File: config.mk
export PLATFORM = ihp-sg13g2
export DESIGN_NAME = lane_gearbox
export DESIGN_NICKNAME = d
export VERILOG_FILES = /design/src/rtl/lane_gearbox_pkg.sv /design/src/rtl/gearbox_lane.sv /design/src/rtl/lane_gearbox.sv
export SDC_FILE = /design/constraint.sdc
export NUM_CORES = 1
export LEC_CHECK = 0
export BUFFER_PORTS_ARGS = -buffer_cell sg13g2_buf_4
export CAP_MARGIN = 20
export CORE_ASPECT_RATIO = 0.6
export CORE_MARGIN = 25
export CORE_UTILIZATION = 55
export CTS_CLUSTER_DIAMETER = 120
export CTS_CLUSTER_SIZE = 4
export DETAILED_ROUTE_END_ITERATION = 6
export PLACE_DENSITY = 0.75
export SKIP_LAST_GASP = 1
export SYNTH_ARGS = -nofsm -noshare
export SYNTH_HDL_FRONTEND = slang
export SYNTH_SLANG_ARGS = --single-unit
File: constraint.sdc
create_clock -name clk_shift -period 3 [get_ports clk_shift]
set_clock_uncertainty 0.1 [all_clocks]
set_input_delay 0.45 -clock clk_shift [delete_from_list [all_inputs] [get_ports clk_shift]]
set_output_delay 0.45 -clock clk_shift [all_outputs]
set_load 0.005 [all_outputs]
File: src/rtl/lane_gearbox_pkg.sv
// Shared TMDS token definitions and small elaboration helpers for the lane gearbox.
package lane_gearbox_pkg;

  localparam logic [9:0] TMDS_CTL00     = 10'b1101010100;
  localparam logic [9:0] TMDS_CTL01     = 10'b0010101011;
  localparam logic [9:0] TMDS_CTL10     = 10'b0101010100;
  localparam logic [9:0] TMDS_CTL11     = 10'b1010101011;
  localparam logic [9:0] TMDS_CLK_PATTN = 10'b0000011111;

  // Control-period token for a {c1, c0} control pair.
  function automatic logic [9:0] tmds_ctl_token(input logic [1:0] ctl);
    case (ctl)
      2'b00:   return TMDS_CTL00;
      2'b01:   return TMDS_CTL01;
      2'b10:   return TMDS_CTL10;
      default: return TMDS_CTL11;
    endcase
  endfunction

  // Three data lanes in control period 00, clock lane on top.
  localparam logic [39:0] TMDS_IDLE_DEFAULT = {TMDS_CLK_PATTN, tmds_ctl_token(2'b00),
                                               tmds_ctl_token(2'b00), tmds_ctl_token(2'b00)};

  function automatic int clog2_min1(input int n);
    return (n <= 2) ? 1 : $clog2(n);
  endfunction

endpackage

File: src/rtl/gearbox_lane.sv
// One serial lane: idle substitution, bit-slip window, polarity invert and the
// output shift register that feeds the DDR output stage LSB first.
module gearbox_lane
  import lane_gearbox_pkg::*;
#(
  parameter int               SYM_W    = 10,
  parameter int               OUT_W    = 2,
  parameter logic [SYM_W-1:0] IDLE_SYM = '0
) (
  input  logic             clk_shift,
  input  logic             reset,
  input  logic             load,
  input  logic             sym_valid,
  input  logic [SYM_W-1:0] sym,
  input  logic             invert,
  input  logic             bitslip,
  output logic [OUT_W-1:0] dout
);

  localparam int               ROT_W   = clog2_min1(SYM_W);
  localparam logic [ROT_W-1:0] ROT_MAX = ROT_W'(SYM_W - 1);
  localparam logic [ROT_W:0]   SYM_W_L = (ROT_W + 1)'(SYM_W);

  logic [SYM_W-1:0]   prev;
  logic [SYM_W-1:0]   shift;
  logic [SYM_W-1:0]   new_sym;
  logic [SYM_W-1:0]   word;
  logic [ROT_W-1:0]   rot;
  logic [ROT_W:0]     shamt;
  logic [2*SYM_W-1:0] window;

  // rot bits of the previous symbol's tail are pushed in front of the new one.
  always_comb begin
    new_sym = sym_valid ? sym : IDLE_SYM;
    window  = {new_sym, prev};
    shamt   = SYM_W_L - {1'b0, rot};
    word    = SYM_W'(window >> shamt);
  end

  always_ff @(posedge clk_shift) begin
    if (reset) begin
      prev  <= '0;
      shift <= '0;
      rot   <= '0;
    end else begin
      if (load) begin
        prev  <= new_sym;
        shift <= word ^ {SYM_W{invert}};
      end else begin
        shift <= shift >> OUT_W;
      end
      // A slip coincident with a load only affects the following load.
      if (bitslip) begin
        rot <= (rot == ROT_MAX) ? '0 : rot + ROT_W'(1);
      end
    end
  end

  assign dout = shift[OUT_W-1:0];

endmodule

File: src/rtl/lane_gearbox.sv
// Multi-lane symbol serialiser on the fast shift clock: phase counter, load
// handshake, idle insertion bookkeeping and a saturating underrun counter.
module lane_gearbox
  import lane_gearbox_pkg::*;
#(
  parameter int                     LANES     = 4,
  parameter int                     SYM_W     = 10,
  parameter int                     OUT_W     = 2,
  parameter logic [LANES*SYM_W-1:0] IDLE_SYMS = TMDS_IDLE_DEFAULT,
  parameter int                     CNT_W     = 16
) (
  input  logic                   clk_shift,
  input  logic                   reset,
  input  logic [LANES*SYM_W-1:0] sym_in,
  input  logic                   sym_valid,
  output logic                   sym_ready,
  input  logic [LANES-1:0]       invert,
  input  logic [LANES-1:0]       bitslip,
  output logic [LANES*OUT_W-1:0] dout,
  output logic                   underrun,
  output logic [CNT_W-1:0]       underrun_cnt
);

  localparam int              PH      = SYM_W / OUT_W;
  localparam int              PH_W    = clog2_min1(PH);
  localparam logic [PH_W-1:0] PH_LAST = PH_W'(PH - 1);

  if (SYM_W % OUT_W != 0) begin : g_bad_ratio
    $error("lane_gearbox: SYM_W must be a multiple of OUT_W");
  end

  logic [PH_W-1:0] phase;
  logic            load;
  logic            armed;
  logic            slot_underrun;

  // Handshake: sym_ready marks the one load slot per symbol period; a transfer
  // happens only when sym_valid is also high at that edge, otherwise idle is loaded.
  assign load          = (phase == PH_LAST);
  assign sym_ready     = load;
  assign slot_underrun = load && !sym_valid && armed;

  always_ff @(posedge clk_shift) begin
    if (reset) begin
      phase        <= '0;
      armed        <= 1'b0;
      underrun     <= 1'b0;
      underrun_cnt <= '0;
    end else begin
      phase    <= load ? '0 : phase + PH_W'(1);
      underrun <= slot_underrun;
      if (load && sym_valid) begin
        armed <= 1'b1;
      end
      if (slot_underrun && (underrun_cnt != {CNT_W{1'b1}})) begin
        underrun_cnt <= underrun_cnt + CNT_W'(1);
      end
    end
  end

  for (genvar i = 0; i < LANES; i++) begin : g_lane
    gearbox_lane #(
      .SYM_W   (SYM_W),
      .OUT_W   (OUT_W),
      .IDLE_SYM(IDLE_SYMS[SYM_W*i +: SYM_W])
    ) u_lane (
      .clk_shift(clk_shift),
      .reset    (reset),
      .load     (load),
      .sym_valid(sym_valid),
      .sym      (sym_in[SYM_W*i +: SYM_W]),
      .invert   (invert[i]),
      .bitslip  (bitslip[i]),
      .dout     (dout[OUT_W*i +: OUT_W])
    );
  end

endmodule

# Yosys cells after proc, flatten, opt, wreduce, memory -nomap -nowiden
# Cells that the tools add are included.
# totals
out_inout_bits	26
reg_bits	117
wordCells	64
inputBits	51
# classes
shift	4
reduce_logical	7
n_bitwise	5
n_eq_ne	6
mux	12
n_addsub	10
# ops
operator	count
$shr 20x5->10	4
$mux 10	4
$xor 10x10->10	4
$mux 8	4
$sub 4x4->5 const A	4
$add 16x1->16 const B	1
$add 4x1->4 const B	4
$eq 4x4->1 const B	4
$mux 4	4
$ne 16x16->1 const B	1
$logic_and 1x1->1	4
$reduce_or 2->1	2
$add 3x1->3 const B	1
$eq 3x3->1 const B	1
$logic_not 1->1	1
$not 1->1	1

# Longest topological paths before layout
# depth
ltp_word	4
depth_mapped	10
ltp_nobuf	7

# Hierarchy
# From an unflattened synthesis, not the netlist that was laid out.
# unflattened
hier_cells	1191
hier_area_um2	17146.5
# by_module_without_submodules
module	seq_area_each_um2	instances	cells_per_inst	area_each_um2
gearbox_lane (g_lane[0].u_lane ...)	1175.7	3	270	3800.8
gearbox_lane (g_lane[3].u_lane)	1175.7	1	258	3742.7
lane_gearbox	1028.8	1	123	2001.3

# Worst setup path after synthesis
# Ideal clock, no wire load.
# synth_path
path_kind	input port to flip-flop
startpoint	input sym_valid
endpoint	register g_lane[2].u_lane.shift[3]
path_buffers	3
setup_ps	119
path_slack_ps	1352
arrival_time_ps	1429
stages	9
required_ps	2781
cell_sequence	buf_2 buf_4 buf_4 nand3b_1 a22oi_1 nand2_1 a221oi_1 mux2_1 a21o_1
# synth_between
elab_chain_cells	4
# synth_lines
element	line	rtl
start, declared	lane_gearbox.sv:15	input logic sym_valid,
$mux 10	gearbox_lane.sv:34	new_sym = sym_valid ? sym : IDLE_SYM;
$shr 20x5->10	gearbox_lane.sv:37	word = SYM_W'(window >> shamt);
$xor 10x10->10	gearbox_lane.sv:48	shift <= word ^ {SYM_W{invert}};
$mux 8	gearbox_lane.sv:46	if (load) begin
end signal, assigned	gearbox_lane.sv:48	
end signal, assigned	gearbox_lane.sv:50	shift <= shift >> OUT_W;
end, declared	gearbox_lane.sv:25	logic [SYM_W-1:0] shift;
# Every way passes these cells.
# A chain may end at the register's enable or synchronous reset.

# Worst setup path after layout
# layout_path
startpoint	register phase[2]
endpoint	output sym_ready
# layout_between
elab_chain_cells	1
# layout_lines
element	line	rtl
start, declared	lane_gearbox.sv:32	logic [PH_W-1:0] phase;
start signal, assigned	lane_gearbox.sv:50	phase <= load ? '0 : phase + PH_W'(1);
$eq 3x3->1	lane_gearbox.sv:39	assign load = (phase == PH_LAST);
end, declared	lane_gearbox.sv:16	output logic sym_ready,
# Every way passes these cells.

==> impl_metrics.json <==
{
  "min_from": "g_lane[3].u_lane.shift[4]",
  "grt_usage": 0.0954,
  "leakage_uw": 0.661,
  "dieArea_sq_um": 48900,
  "fin_tns_setup_ps": 0,
  "regArea_sq_um": 5730,
  "synth_compound_area_frac": 0.166,
  "worstPathMaxFanout": 8,
  "cts_hold_buf": 0,
  "multiInputGateArea_sq_um": 9070,
  "h-tree-depth": 5,
  "die_h_microns": 182,
  "worstPathArrival_ps": 1480,
  "filler_cell_count": 1396,
  "postCtsSetupBuffers": 0,
  "clkTransAtPathRegs_ps": 20,
  "nNetsFinal": 1404,
  "antenna_found_initial": 0,
  "setup_violations": 0,
  "dr_total_vias": 8560,
  "worstReg2RegStart": "phase[2]",
  "drv_slew": 0,
  "rows": 34,
  "whs_ps": 169,
  "initialDrtViolationCount": 592,
  "status": "complete, but fails checks",
  "hold_viol": 0,
  "grt_max_degree": 17,
  "power_uw": 5090,
  "initial_core_util": 0.565,
  "synth_comb_area_leader": "simple AND/OR/NAND/NOR gates",
  "clk_latency_ps": 360,
  "power_density_nw_per_um2": 264,
  "period_minus_slack_ps": 2030,
  "irDropWorstVdd_mv": 5.19,
  "synth-simple-area-share": 0.254,
  "top_layer": "Metal5",
  "violations": "max-fanout violations",
  "synth_warnings": 1,
  "cts_tree": "built",
  "post-route-period-util": 0.676,
  "synthCells": 1110,
  "coreArea_sq_um": 28100,
  "hold_depth": 2,
  "n_antenna_cell": 0,
  "drt_wl_total_mm": 35.2,
  "routedLengthmetal2_mm": 17.1,
  "grt.overflow.total": 0,
  "rr_endpoint": "underrun_cnt[14]",
  "rsz0062_at_grt": "false",
  "syn_area_per_cell_sq_um": 14.3,
  "synthMuxAreaShare": 0.123,
  "cap_violations": 0,
  "critPathLaunchType": "flop",
  "ios": 77,
  "ctsResizeCount": 0,
  "place_hpwl_mm": 27.3,
  "synthXorXnorAreaFrac": 0.0284,
  "end_kind": "output port",
  "port_buffers": 76,
  "design_area_sq_um": 19300,
  "ys.flop_type": "dfrbpq_1",
  "ant_nets": 0,
  "min_to": "g_lane[3].u_lane.shift[2]",
  "globalplace.congestion": 0.532,
  "clock_sinks": 117,
  "die_w_microns": 269,
  "wl_metal4_mm": 1.18,
  "yosysUniqueCellTypes": 34,
  "final_util": 0.687,
  "placed_area_sq_um": 17700,
  "post_drt_wl_per_cell_microns": 25.8,
  "tightest_slew_ps": 350,
  "drv_fanout": 1,
  "drive_above_1_share": 0.0954,
  "dr.pass1.iters": 5,
  "via_per_inst": 6.28,
  "syn_to_final_growth_pct": 21.5,
  "yosysSeqAreaShare": 0.361,
  "drc": 0,
  "syn_area_sq_um": 15900,
  "slew_headroom": 0.860,
  "r2r_cells": 8,
  "cts_buffers": 49,
  "grt_pass1_vias": 8801,
  "max_freq_mhz": 493,
  "dr_wl_metal3_mm": 16.8,
  "hold_class": "flop to flop",
  "clock_path_buffers": 3,
  "critPathKind": "flop to output port",
  "required_ps": 2450,
  "yosys_register_bits": 117,
  "cts_root_buf": "buf_8",
  "rrSetupSlack_ps": 1020,
  "nWellTaps": 0,
  "grt_first_pass_wirelength_mm": 56.5
}
## through the flow
stage | worst slack [ps] | std cells
after floorplan | 1350 | 1226
after global placement | 963 | 1302
after detailed placement | 920 | 1302
after CTS | 973 | 1362
after global routing | 788 | 1362
final | 972 | 1362
## worst max-delay path, cell delays in order, from the launching register on
cell and delay, ps:
dfrbpq_1 210, nor2b_1 170, nand2_1 230, inv_2 110
buf_1 230, buf_4 170
## flip-flops by register name (all words and copies together), names as in the netlist
register,cells
underrun,1
armed,1
underrun_cnt,16
g_lane.u_lane.prev,40
g_lane.u_lane.rot,16
phase,3
g_lane.u_lane.shift,40
## cell usage after synthesis, drive strengths merged (16+ instances only)
cell    count  area, sq um
nor3       36          334
a21o       21          267
nand3      37          336
inv        26          145
nor2      132          958
mux2       78         1420
o21ai      60          544
xnor2      16          232
a21oi      91          831
nor2b      40          363
and2       36          327
dfrbpq    117         5730
a221oi     30          435
nand2     109          791
buf       113          920
nand2b     38          345
a22oi      51          553
## cell families after synthesis
family                 Yosys count
flip-flops                     117
AND/OR/NAND/NOR                477
XOR/XNOR                        31
buffers and inverters          139
AO/OA/AOI/OAI                  253
multiplexers                    92
other                            1
## layer usage
layer,vias to the layer above,global-route usage
Metal5,-,0.000771
Metal4,13,0.00114
Metal3,279,0.165
Metal2,3926,0.220
Metal1,4342,-
## area by class of cell
class                      count  area share
timing repair buffer         189      0.0997
clock buffer                  49      0.0780
multi-input combinational    853       0.470
tie                          117      0.0440
inverter                      26     0.00753
clock inverter                11     0.00311
sequential                   117       0.297
## where the power goes
group	switching [uW]	internal, uW	total [uW]
sequential	37.4	2200	2230
combinational	324	278	602
clock	662	1590	2250
total	1020	4060	5090
## layout by cell type (no fill, tap or decap), drive strengths merged, types with 30 or more instances in the layout
| cell | instances |
|---|---|
| a21oi | 91 |
| a221oi | 30 |
| a22oi | 51 |
| and2 | 36 |
| buf | 238 |
| dfrbpq | 117 |
| inv | 37 |
| mux2 | 78 |
| nand2 | 109 |
| nand2b | 38 |
| nand3 | 37 |
| nor2 | 132 |
| nor2b | 40 |
| nor3 | 36 |
| o21ai | 60 |
| tiehi | 117 |
## worst max-delay path by stage
stage,startpoint,to,slack [ps],cells after the start
floorplan,sym_valid,g_lane[2].u_lane.shift[3],1350,9
global placement,sym_valid,g_lane[2].u_lane.shift[5],960,10
detailed placement,sym_valid,g_lane[2].u_lane.shift[5],920,10
CTS,phase[2],sym_ready,970,5
global route,phase[2],underrun_cnt[14],790,8
finish,phase[2],sym_ready,970,5
(Power assumes the default switching activity.)
